**src/rtl/instr_pair_buffer_if.sv**
```systemverilog
// Bundle for the fetch-side and issue-side pair handshakes of instr_pair_buffer.
// The master drives fetch pairs, decode ready and flush; the slave is the buffer.
interface instr_pair_buffer_if #(
    parameter int DEPTH = 4,
    parameter int IW    = 32,
    parameter int AW    = 11
);
    localparam int CW = $clog2(DEPTH + 1);

    logic          fetch_valid;
    logic [IW-1:0] fetch_instr1;
    logic [IW-1:0] fetch_instr2;
    logic [AW-1:0] fetch_pc;
    logic          enable_pc;
    logic          issue_valid;
    logic          issue_ready;
    logic [IW-1:0] issue_instr1;
    logic [IW-1:0] issue_instr2;
    logic [AW-1:0] issue_pc;
    logic          flush;
    logic [CW-1:0] count;

    modport master (
        output fetch_valid, fetch_instr1, fetch_instr2, fetch_pc, issue_ready, flush,
        input  enable_pc, issue_valid, issue_instr1, issue_instr2, issue_pc, count
    );

    modport slave (
        input  fetch_valid, fetch_instr1, fetch_instr2, fetch_pc, issue_ready, flush,
        output enable_pc, issue_valid, issue_instr1, issue_instr2, issue_pc, count
    );
endinterface

```
**src/rtl/instr_pair_buffer.sv**
```systemverilog
// Small in-order FIFO of instruction pairs between dual-issue fetch and decode.
// Fetch advances only on a capture (enable_pc); flush drops every queued pair.
module instr_pair_buffer #(
    parameter int DEPTH = 4,
    parameter int IW    = 32,
    parameter int AW    = 11
) (
    input  logic                 clk,
    input  logic                 reset,
    instr_pair_buffer_if.slave   bus
);
    localparam int PW = $clog2(DEPTH);
    localparam int CW = $clog2(DEPTH + 1);

    logic [IW-1:0] instr1_q [DEPTH];
    logic [IW-1:0] instr2_q [DEPTH];
    logic [AW-1:0] pc_q     [DEPTH];

    logic [PW-1:0] wp_q, wp_d;
    logic [PW-1:0] rp_q, rp_d;
    logic [CW-1:0] count_q, count_d;

    logic full;
    logic not_empty;
    logic push;
    logic pop;

    assign full      = (count_q == CW'(DEPTH));
    assign not_empty = (count_q != '0);

    // No full pass-through: a pop in the same cycle never frees a slot for fetch.
    assign push = bus.fetch_valid & ~full & ~bus.flush & ~reset;
    assign pop  = not_empty & bus.issue_ready & ~bus.flush;

    always_comb begin
        wp_d    = wp_q;
        rp_d    = rp_q;
        count_d = count_q;
        if (push) wp_d = wp_q + PW'(1);
        if (pop)  rp_d = rp_q + PW'(1);
        case ({push, pop})
            2'b10:   count_d = count_q + CW'(1);
            2'b01:   count_d = count_q - CW'(1);
            default: count_d = count_q;
        endcase
    end

    always_ff @(posedge clk) begin
        if (reset) begin
            wp_q    <= '0;
            rp_q    <= '0;
            count_q <= '0;
            for (int i = 0; i < DEPTH; i++) begin
                instr1_q[i] <= '0;
                instr2_q[i] <= '0;
                pc_q[i]     <= '0;
            end
        end else if (bus.flush) begin
            wp_q    <= '0;
            rp_q    <= '0;
            count_q <= '0;
        end else begin
            wp_q    <= wp_d;
            rp_q    <= rp_d;
            count_q <= count_d;
            if (push) begin
                instr1_q[wp_q] <= bus.fetch_instr1;
                instr2_q[wp_q] <= bus.fetch_instr2;
                pc_q[wp_q]     <= bus.fetch_pc;
            end
        end
    end

    assign bus.enable_pc    = push;
    assign bus.issue_valid  = not_empty;
    assign bus.issue_instr1 = not_empty ? instr1_q[rp_q] : '0;
    assign bus.issue_instr2 = not_empty ? instr2_q[rp_q] : '0;
    assign bus.issue_pc     = not_empty ? pc_q[rp_q]     : '0;
    assign bus.count        = count_q;
endmodule

```
**src/flat_wrapper.sv**
```systemverilog
// flat-port wrapper written by rule: the top's interface ports become plain ports
module instr_pair_buffer_flat 
#(
    parameter int DEPTH = 4,
    parameter int IW    = 32,
    parameter int AW    = 11
)
  (clk, reset, bus_fetch_valid, bus_fetch_instr1, bus_fetch_instr2, bus_fetch_pc, bus_issue_ready, bus_flush, bus_enable_pc, bus_issue_valid, bus_issue_instr1, bus_issue_instr2, bus_issue_pc, bus_count);
  instr_pair_buffer_if #(.DEPTH(DEPTH), .IW(IW), .AW(AW)) bus_i ();
  input  logic clk;
  input  logic reset;
  input wire logic [$bits(bus_i.fetch_valid)-1:0] bus_fetch_valid;
  input wire logic [$bits(bus_i.fetch_instr1)-1:0] bus_fetch_instr1;
  input wire logic [$bits(bus_i.fetch_instr2)-1:0] bus_fetch_instr2;
  input wire logic [$bits(bus_i.fetch_pc)-1:0] bus_fetch_pc;
  input wire logic [$bits(bus_i.issue_ready)-1:0] bus_issue_ready;
  input wire logic [$bits(bus_i.flush)-1:0] bus_flush;
  output wire logic [$bits(bus_i.enable_pc)-1:0] bus_enable_pc;
  output wire logic [$bits(bus_i.issue_valid)-1:0] bus_issue_valid;
  output wire logic [$bits(bus_i.issue_instr1)-1:0] bus_issue_instr1;
  output wire logic [$bits(bus_i.issue_instr2)-1:0] bus_issue_instr2;
  output wire logic [$bits(bus_i.issue_pc)-1:0] bus_issue_pc;
  output wire logic [$bits(bus_i.count)-1:0] bus_count;
  assign bus_i.fetch_valid = bus_fetch_valid;
  assign bus_i.fetch_instr1 = bus_fetch_instr1;
  assign bus_i.fetch_instr2 = bus_fetch_instr2;
  assign bus_i.fetch_pc = bus_fetch_pc;
  assign bus_i.issue_ready = bus_issue_ready;
  assign bus_i.flush = bus_flush;
  assign bus_enable_pc = bus_i.enable_pc;
  assign bus_issue_valid = bus_i.issue_valid;
  assign bus_issue_instr1 = bus_i.issue_instr1;
  assign bus_issue_instr2 = bus_i.issue_instr2;
  assign bus_issue_pc = bus_i.issue_pc;
  assign bus_count = bus_i.count;
  instr_pair_buffer #(.DEPTH(DEPTH), .IW(IW), .AW(AW)) u_core (.clk(clk), .reset(reset), .bus(bus_i));
endmodule
```
**config.mk**
```make
export PLATFORM = asap7
export DESIGN_NAME = instr_pair_buffer_flat
export DESIGN_NICKNAME = d
export VERILOG_FILES = /design/src/rtl/instr_pair_buffer_if.sv /design/src/rtl/instr_pair_buffer.sv /design/src/flat_wrapper.sv
export SDC_FILE = /design/constraint.sdc
export NUM_CORES = 1
export LEC_CHECK = 0
export ABC_AREA = 1
export BUFFER_PORTS_ARGS = -buffer_cell BUFx2_ASAP7_75t_R
export CORE_MARGIN = 3
export CORE_UTILIZATION = 60
export CORNER = TC
export DETAILED_ROUTE_END_ITERATION = 10
export PLACE_DENSITY = 0.82
export SLEW_MARGIN = 10
export SYNTH_ARGS = -nofsm -noshare
export SYNTH_HDL_FRONTEND = slang
export SYNTH_SLANG_ARGS = --single-unit
```
**constraint.sdc**
```tcl
# times in ps, capacitances in fF
create_clock -name clk -period 320 [get_ports clk]
set_clock_uncertainty 15 [all_clocks]
set_input_delay 64 -clock clk [delete_from_list [all_inputs] [get_ports clk]]
set_output_delay 64 -clock clk [all_outputs]
set_load 3 [all_outputs]
```
# Word-level counts from Yosys, hierarchy flattened

Memory sizes are Yosys's and may differ from the RTL's. A register that Yosys moved wholly into a read port is not among the register bits.
Index checks and enable logic that the tools add are counted.

Register bits after elaboration: 7
Memory bits (writable): 300
Bits of input ports: 80
Word-level logic and storage cells: 52
Memories kept: 3

Memory list:

| memory          | words | width | read ports | clocked after Yosys merged registers in | wr ports | RTL line                | RTL |
|---|---|---|---|---|---|---|---|
| u_core.instr1_q | 4     | 32    | 1          | 1                                       | 4        | instr_pair_buffer.sv:15 | `logic [IW-1:0] instr1_q [DEPTH];` |
| u_core.instr2_q | 4     | 32    | 1          | 1                                       | 4        | instr_pair_buffer.sv:16 | `logic [IW-1:0] instr2_q [DEPTH];` |
| u_core.pc_q     | 4     | 11    | 1          | 1                                       | 4        | instr_pair_buffer.sv:17 | `logic [AW-1:0] pc_q [DEPTH];` |

Add/subtract/negate cells: 4
Eq/ne operators: 3
Mux-type cells: 25
Bitwise logic cells: 8
Reductions and logical operators: 6

Operators with widths:

| cell                  | number |
|---|---|
| $mux W32              | 4 |
| $reduce_or A32 Y1     | 2 |
| $mux W11              | 2 |
| $mux W2               | 9 |
| $reduce_or A11 Y1     | 1 |
| $mux W1               | 9 |
| $pmux W3 S2           | 1 |
| $and A1 B1 Y1         | 5 |
| $add A2 B1 Y2 const B | 2 |
| $add A3 B1 Y3 const B | 1 |
| $eq A3 B3 Y1 const B  | 1 |
| $not A1 Y1            | 3 |
| $reduce_bool A3 Y1    | 1 |
| $sub A3 B1 Y3 const B | 1 |
| $eq A2 B1 Y1 const B  | 1 |
| $eq A2 B2 Y1 const B  | 1 |
| $reduce_bool A2 Y1    | 1 |
| $reduce_or A2 Y1      | 1 |

# Depth between registers and ports, before layout

Gate-level depths: netlist of run 1.

Depth after elaboration: 11
Depth in mapped cells: 9
Mapped depth without buffers: 7

# Least setup slack after synthesis of run 1

OpenSTA, ideal clock, no wires.

Kind: register to output
Start point: reg u_core.count_q[2], in the netlist u_core.bus.count[2]
End point: out bus_issue_instr1[0]
Arrival: 241.0 ps
Data required time: 241.0 ps
Setup slack: 0.0 ps
Cell stages (with the launch flop): 6
Cells stage by stage: DFFHQNx1 > INVx1 > NOR2x1 > BUFx2 > BUFx2 > AOI21x1

Cells in the longest elaborated chain, start to end: 2

RTL lines:

| item                   | RTL line                | RTL |
|---|---|---|
| from (decl)            | instr_pair_buffer.sv:21 | `logic [CW-1:0] count_q, count_d;` |
| from (signal assigned) | instr_pair_buffer.sv:65 | `count_q <= count_d;` |
| $reduce_bool A3 Y1     | instr_pair_buffer.sv:29 | `assign not_empty = (count_q != '0);` |
| $mux W32               | instr_pair_buffer.sv:76 | `assign bus.issue_instr1 = not_empty ? instr1_q[rp_q] : '0;` |
| to (decl)              | flat_wrapper.sv:20      | `output wire logic [$bits(bus_i.issue_instr1)-1:0] bus_issue_instr1;` |

No other way between the ends.

==> results of run 1 <==
-- report_power, final --
part | internal, mW | leakage [nW] | switching, mW | total [mW]
registers | 1.19 | 68.3 | 0.0226 | 1.21
clock network | 0.505 | 11.6 | 0.406 | 0.911
logic | 0.151 | 207 | 0.158 | 0.308
total | 1.85 | 286 | 0.586 | 2.43
-- cell type report --
class | instances | area (sq um)
Fill cell | 1548 | 77.04
Clock buffer | 65 | 8.967
Timing Repair inverter | 2 | 0.2041
Timing Repair Buffer | 465 | 50.37
Sequential cell | 309 | 90.15
Tap cell | 136 | 3.966
Multi-Input combinational cell | 1094 | 110.3
Inverter | 17 | 0.9914
Clock inverter | 1 | 0.07290
-- synthesized netlist by cell type, types with 3 or more instances --
cell type,number
BUFx2,95
BUFx3,26
AND2x2,74
AND3x1,3
NOR2x2,3
INVx1,16
OA21x2,3
NOR2x1,9
AOI21x1,79
OAI21x1,309
NAND2x1,303
BUFx12f,7
DFFHQNx1,309
AO21x1,303
-- cell families after synthesis --
| family | count (synthesis) |
|---|---|
| AND/OR/NAND/NOR | 399 |
| XOR/XNOR | 1 |
| flip-flops | 309 |
| AO/OA/AOI/OAI | 694 |
| buffers and inverters | 146 |
-- repair_timing --
| action | in CTS | in global routing |
|---|---|---|
| setup buffers | 13 | 27 |
| hold endpoints to repair | 252 | 14 |
| pin swaps | 2 | 12 |
| gates cloned | 13 | 40 |
| resized for setup | 119 | 152 |
| setup endpoints to repair | 77 | 381 |
| hold buffers | 146 | 8 |
-- routing by layer --
metal / GRT usage / vias to the layer above / routed length, um
M1: - / 5983 / -
M3: 0.1996 / 1223 / 2765
M4: 0.03223 / 167 / 789
M6: 0 / 0 / 0
M5: 0.02437 / 4 / 195
M2: 0.2139 / 8844 / 1853
M7: 0 / - / 0
-- final timing paths --
path / start / to / slack, ps / cells after the start
hold / removal: bus_fetch_instr1[19] / u_core.instr1_q[0][19] / 3 / 4
setup / recovery: flop / bus_issue_pc[0] / -86 / 7
setup reg to reg: u_core.bus.count[0] / u_core.instr1_q[1][16] / -34 / 11
hold reg to reg: u_core.instr2_q[3][31] / u_core.instr2_q[3][31] / 35 / 1
-- through the flow --
stage                     setup slack [ps]  area [sq um]
after floorplan                   0.004663         209.7
after global placement               1.807         222.7
after detailed placement             1.445         222.7
after CTS                           -84.68         248.9
after global routing                -97.75         265.0
final                               -86.46         265.0
-- registers in the layout (all words and copies together) (netlist names), named ones only --
| register | flops |
|---|---|
| u_core.rp_q | 2 |
| u_core.wp_q | 2 |
| u_core.pc_q | 44 |
| u_core.instr1_q | 128 |
| u_core.instr2_q | 128 |
| u_core.bus.count | 3 |
-- worst min-delay path: stages --
cell and delay [ps]:
BUFx2 15, BUFx2 24, NAND2x2 14, OAI21x1 8
-- cells in the final DEF (no fill, tap or decap), types with 38 or more instances in the layout --
cell type | synthesis | layout
BUFx12f | 7 | 41
NAND2x2 | 1 | 40
AO21x1 | 303 | 300
AND2x2 | 74 | 73
BUFx3 | 26 | 113
BUFx8 | 0 | 38
BUFx2 | 95 | 257
NAND2x1 | 303 | 264
DFFHQNx1 | 309 | 307
AOI21x1 | 79 | 79
OAI21x1 | 309 | 309
==> flow_summary.toml, run 1 <==
[outcome]
violations = "negative setup slack"
status = "complete, but fails checks"

[timing]
hold_violations = 0
worst_slew_pin_slew_ps = 100.5
setup_violations = 369
fin_crit_sh = 1.270
whs_ps = 3.249
clock.fmax_mhz = 2460
period_minus_slack_ps = 406.5
slew_headroom = 0.6858
rsz0062_at_grt = "yes"
tns_ps = -11614
timing.final.ws_setup_ps = -86.46
slew_violations = 0

[floorplan]
die_x_um = 24.70
ios = 160
die-area_sq_um = 609.8
core_area_sq_um = 342.0
die-height_um = 24.70
placement_rows = 68
start_util = 0.6131

[logic_synthesis]
netlist_top_cells_area = "DFFHQNx1 43%, OAI21x1 17%, AO21x1 13%"
synth_adder_area_share = 0
ys_seq_area_frac = 0.4297
avgSynthCellArea_sq_um = 0.1354
synth_comb_area_leader = "compound AO/OA/AOI/OAI gates"
synth_xor_area_frac = 0.0007648
ys_types = 23
synth_top_area_frac = 0.4297
synth_compound_area_frac = 0.3437
synth-seq-cells = 309
syn-cell-area_sq_um = 209.7
synth_nets = 1629
synth_warnings = 1
synth_top_area_cell = "DFFHQNx1"
synth_simple_gate_area_frac = 0.1689
yosys_most_used_dff = "DFFHQNx1"
synthCells = 1549
synthArstFlopShare = 0

[routing]
wire_per_inst_um = 2.683
drc = 0
wl_mm = 5.604
num_vias = 16220
vias_per_cell = 7.765
firstDrtPassIters = 4
drtAntennaViolNets = 0
drt_iter0_drc = 181

[global_route]
grt_max_degree = 70
grt_first_pass_wirelength_mm = 7.755
grt_pass1_vias = 14230
grt_overflow = 0
grt_usage = 0.09716

[critical_path]
cp_top_family = "buffers and inverters"
cp_common_cell = "AO21x1"
arrival_ps = 327
worstSetupEndpointType = "output port"
crit_required_ps = 241
setup.worst_path.class = "reg2out"
path_max_fanout = 10
crit_path_cell_trace = "BUFx6f > INVx11 > BUFx12f > AO21x1 > AO21x1 > AOI21x1 > BUFx3"
cp_slowest_cell = "DFFHQNx3"
cp_num_buf_inv = 4
cp-start-kind = "flop"
cp_slowest_stage_delay_ps = 69

[cells_and_area]
final_util = 0.7748
areaGrowthSynthToFinish_pct = 26.37
drive_gt1_frac = 0.3420
final_cells = 2089
diodes = 0
num-nets-final = 2006

[clocking]
clock_latency_ps = 96
h-tree-depth = 2
numCtsBuffers = 37
cts_buffer_depth = 3
clockRootBuffer = "BUFx4"
clock-sinks = 309
cts_tree = "built"
clk_pin_slew_worst_paths_ps = 15

[power]
powerDensity_nw_per_um2 = 9176
p_leak_nw = 286.4
p_total_mw = 2.432
ir_drop_uv = 3062

[place]
post-place-cells = 1778
port_buffers = 159
hpwlAfterDp_mm = 3.208
place_congestion = 0.5492

[worst_hold_path]
hold_class = "in2reg"

[flow_run]
drv_cap = 0
(Power assumes the default switching activity.)
==> run 2, diff against run 1 <==
Settings changed: HOLD_SLACK_MARGIN from default to 8.0.
==> flow_summary.toml, run 2 (synthesized netlist as in run 1, its figures left out) <==
[outcome]
status = "complete, but fails checks"
violations = "negative setup slack"

[power]
p_leak_nw = 278.1
seq_power_share = 0.504
p_clk_frac = 0.378
switching_share = 0.2396
powerDensity_nw_per_um2 = 9268
intPower_mw = 1.829
p_sw_uw = 576.4
pwr-share-comb = 0.118
ir_drop_uv = 3110
p_total_mw = 2.406

[worst_hold_path]
hold_class = "in2reg"
hold_path_end = "u_core.instr1_q[3][26]"
hp-start = "bus_fetch_instr1[26]"
min_path_cells = 5

[timing]
timing.final.ws_setup_ps = -86.71
worst_slew_pin_slew_ps = 141.7
period_minus_slack_ps = 406.7
slew_headroom = 0.5573
tns_ps = -9262
slew_violations = 0
whs_ps = 11.94
clock.fmax_mhz = 2459
fin_crit_sh = 1.271
hold_violations = 0
setup_violations = 356
rsz0062_at_grt = "yes"

[floorplan]
die_x_um = 24.70
die-area_sq_um = 609.8
die-height_um = 24.70
core_area_sq_um = 342.0
placement_rows = 68
start_util = 0.6131
ios = 160

[cells_and_area]
final_cells = 2066
postLayoutCellArea_sq_um = 259.6
reg_top3 = "u_core.instr1_q (128), u_core.instr2_q (128), u_core.pc_q (44)"
final_common_cell = "OAI21x1"
num-nets-final = 1983
drive_gt1_frac = 0.3269
final_util = 0.7589
final_cell_mix = "309 x OAI21x1, 307 x DFFHQNx1, 300 x AO21x1"
areaGrowthSynthToFinish_pct = 23.78
diodes = 0

[global_route]
grt_pass1_vias = 14270
grt_overflow = 0
grt_max_degree = 70
grt_first_pass_wirelength_mm = 7.791
grt_usage = 0.09751

[clocking]
h-tree-depth = 2
numCtsBuffers = 37
clk_pin_slew_worst_paths_ps = 15
clock-sinks = 309
cts_buffer_depth = 3
cts_tree = "built"
clock_latency_ps = 95
clockRootBuffer = "BUFx4"

[routing]
wl_mm = 5.419
firstDrtPassIters = 4
wire_per_inst_um = 2.623
drc = 0
num_vias = 15810
drt_iter0_drc = 171
vias_per_cell = 7.651
drtAntennaViolNets = 0

[critical_path]
worst_r2r_path_depth = 10
reg2reg_from = "u_core.bus.count[1]"
worstSetupEndpointType = "output port"
cp_common_cell = "AO21x1"
cp_slowest_stage_delay_ps = 75
arrival_ps = 328
cp_slowest_cell = "DFFHQNx3"
setup.worst_path.class = "reg2out"
reg2reg_to = "u_core.instr1_q[2][19]"
cp-start-kind = "flop"
r2r_slack_ps = -35
crit_required_ps = 241
crit_path_cell_trace = "BUFx6f > BUFx10 > AO21x1 > AO21x1 > AOI21x1 > BUFx3"
path_max_fanout = 20

[place]
placed_area_sq_um = 222.7
place_congestion = 0.5492
hpwlAfterDp_mm = 3.208
port_buffers = 159
place_ws_ps = 1.445
post-place-cells = 1778

[flow_run]
drv_cap = 0
## run 2: cell types whose count changed in the layout (fill, tap and decap cells not counted), sizes merged
cell  previous run  this run
BUF            530       507
## run 2: area by class of cell
type | count | area, sq um
inverter | 17 | 1.064
clock buffer | 65 | 8.967
fill | 1639 | 82.48
tap | 136 | 3.966
multi-input combinational | 1094 | 109.4
sequential | 309 | 90.15
timing repair inverter | 2 | 0.2041
timing repair buffer | 442 | 45.75
clock inverter | 1 | 0.07290
## run 2: worst max-delay path, delay by kind of cell (launching register included)
kind                   cells  cell delay, ps
AO/OA/AOI/OAI              3              65
flip-flops                 1              75
buffers and inverters      3              86
## run 2: how the worst max path moves through the flow
stage	start	to	slack (ps)	cells after the start
after floorplan	u_core.bus.count[2]	bus_issue_instr1[0]	0.005	5
after global placement	flop	bus_issue_instr1[23]	2	5
after detailed placement	flop	bus_issue_instr1[24]	1	5
after CTS	flop	bus_issue_instr2[4]	-85	7
after global routing	flop	bus_issue_instr1[9]	-98	6
final	flop	bus_issue_instr1[9]	-87	6
## run 2: per-layer routing
layer / GRT usage / wire length [um]
M4: 0.03141 / 730
M2: 0.2170 / 1842
M7: 0 / 0
M5: 0.02463 / 208
M3: 0.1988 / 2638
M6: 0 / 0
## run 2: timing repair
| action | 4_1_cts | 5_1_grt |
|---|---|---|
| gates resized for setup | 119 | 96 |
| endpoints found under the setup margin | 77 | 381 |
| hold endpoints to repair | 305 | 4 |
| cloned | 13 | 23 |
| pin swaps | 2 | 12 |
| setup buffers | 13 | 19 |
| hold buffers | 152 | 4 |
## run 2: power groups by stage
stage	clock network, mW	registers (mW)	logic, mW
floorplan	0	1.25	0.147
global placement	0	1.25	0.199
detailed placement	0	1.25	0.201
CTS	0.906	1.21	0.244
global route	0.944	1.21	0.294
finish	0.909	1.21	0.284
==> run 3, diff against run 2 <==
==> constraint.sdc (replaced) <==
# times in ps, capacitances in fF
create_clock -name clk -period 320 [get_ports clk]
set_clock_uncertainty 15 [all_clocks]
set_input_delay 32 -clock clk [delete_from_list [all_inputs] [get_ports clk]]
set_output_delay 32 -clock clk [all_outputs]
set_load 3 [all_outputs]
==> flow_summary.toml, run 3 (synthesized netlist as in run 1, its figures left out) <==
[outcome]
status = "complete, but fails checks"
violations = "negative setup slack"

[flow_run]
drv_cap = 0

[global_route]
grt_usage = 0.1028
grt_pass1_vias = 15440
grt_max_degree = 52
grt_overflow = 0
grt_first_pass_wirelength_mm = 8.252

[critical_path]
cp_slowest_cell = "DFFHQNx2"
path_max_fanout = 51
cp_num_buf_inv = 2
cp_slowest_stage_delay_ps = 74
arrival_ps = 330
cp_top_family = "compound AO/OA/AOI/OAI gates"
crit_path_cell_trace = "BUFx12f > AO21x1 > AO21x1 > AOI21x1 > BUFx3"
setup.worst_path.class = "reg2out"
crit_required_ps = 273
worstSetupEndpointType = "output port"
cp_common_cell = "AO21x1"
cp-start-kind = "flop"

[floorplan]
ios = 160
die_x_um = 24.70
placement_rows = 68
start_util = 0.6131
die-area_sq_um = 609.8
die-height_um = 24.70
core_area_sq_um = 342.0

[power]
powerDensity_nw_per_um2 = 8886
p_sw_uw = 570.0
p_clk_frac = 0.370
switching_share = 0.2403
intPower_mw = 1.802
ir_drop_uv = 3439
p_leak_nw = 286.3
seq_power_share = 0.511
pwr-share-comb = 0.119

[routing]
wire_per_inst_um = 2.433
num_vias = 16430
drtAntennaViolNets = 0
vias_per_cell = 7.389
drc = 0
drt-m2-wl_mm = 1.795
firstDrtPassIters = 4
dr_wl_m3_mm = 2.700
wl_mm = 5.410
drt_iter0_drc = 254
wl_m4_um = 752

[cells_and_area]
drive_gt1_frac = 0.3702
reg_top3 = "u_core.instr1_q (128), u_core.instr2_q (128), u_core.pc_q (44)"
diodes = 0
postLayoutCellArea_sq_um = 266.9
final_common_cell = "BUFx2"
fillers = 1544
register_area_sq_um = 90.15
multi_input_area_sq_um = 108.4
final_cell_mix = "459 x BUFx2, 309 x OAI21x1, 307 x DFFHQNx1"
num-nets-final = 2147
areaGrowthSynthToFinish_pct = 27.28

[clocking]
clock_latency_ps = 97
clockRootBuffer = "BUFx4"
cts_buffer_depth = 3
clk_pin_slew_worst_paths_ps = 15
h-tree-depth = 2
numCtsBuffers = 38
cts_tree = "built"
clock-sinks = 309

[timing]
setup_violations = 242
slew_violations = 0
hold_violations = 0
slew_headroom = 0.5525
fin_crit_sh = 1.178
clock.fmax_mhz = 2652
timing.final.ws_setup_ps = -57.03
tns_ps = -4990
period_minus_slack_ps = 377.0
worst_slew_pin_slew_ps = 143.2
rsz0062_at_grt = "yes"

[worst_hold_path]
hold_class = "in2reg"

[place]
place_congestion = 0.5401
hpwlAfterDp_mm = 3.137
place_ws_ps = 0.1099
placed_area_sq_um = 220.6
port_buffers = 159
## run 3: cell types whose count changed in the layout (fill, tap and decap cells not counted), sizes merged
cell  before  now
BUF      507  666
INV       20   19
## run 3: cell type report
cell class              count  area share
clock buffers              60     0.03141
clock inverters             1   0.0002731
inverters                  17    0.003714
multi-input cells        1094      0.4060
flip-flops and latches    309      0.3377
well taps                 136     0.01486
repair buffers            606      0.2057
repair inverters            1   0.0003277
## run 3: metal layers
layer,part of all wire,up-vias,global-route usage
M2,0.33,8827,0.2266
M7,0,-,0
M5,0.030,2,0.02237
M4,0.14,167,0.03255
M1,-,6259,-
M3,0.50,1178,0.2145
M6,0,0,0
## run 3: worst min-delay path: stages
cell and delay, ps:
BUFx2 15, BUFx2 17, INVx1 13, NOR2x1 13, OAI21x1 17, OAI21x1 12, AND3x1 20
## run 3: per-stage QoR
step	std cells	hold slack, ps	total power, mW	util
after floorplan	1549	24.51	1.393	-
after global placement	1763	35.43	1.444	0.6451
after CTS	2210	8.484	2.361	0.7688
after detailed placement	1763	35.98	1.447	0.6451
final	2224	18.22	2.372	0.7804
after global routing	2224	13.53	2.420	0.7804
## run 3: worst paths after layout
kind	start	end	slack [ps]	depth (start not counted)
min	bus_issue_ready	flop	18	7
min reg2reg	u_core.instr1_q[3][6]	u_core.instr1_q[3][6]	36	1
max	flop	bus_issue_instr1[0]	-57	5
max reg2reg	u_core.bus.count[0]	u_core.instr1_q[1][9]	-31	10
## run 3: power by group through the flow
stage                     registers (mW)  clock network (mW)  logic, mW
after floorplan                     1.25                   0      0.147
after global placement              1.25                   0      0.195
after detailed placement            1.25                   0      0.197
after CTS                           1.21               0.876      0.272
after global routing                1.21               0.914      0.293
final                               1.21               0.877      0.282
## run 3: repair_timing
| item | 4_1_cts | 5_1_grt |
|---|---|---|
| pin swaps | 5 | 6 |
| setup buffers | 8 | 8 |
| hold buffers | 362 | 1 |
| gates resized for setup | 152 | 50 |
| gates cloned | 16 | 5 |
| endpoints found under the hold margin | 309 | 1 |
| endpoints found under the setup margin | 85 | 250 |
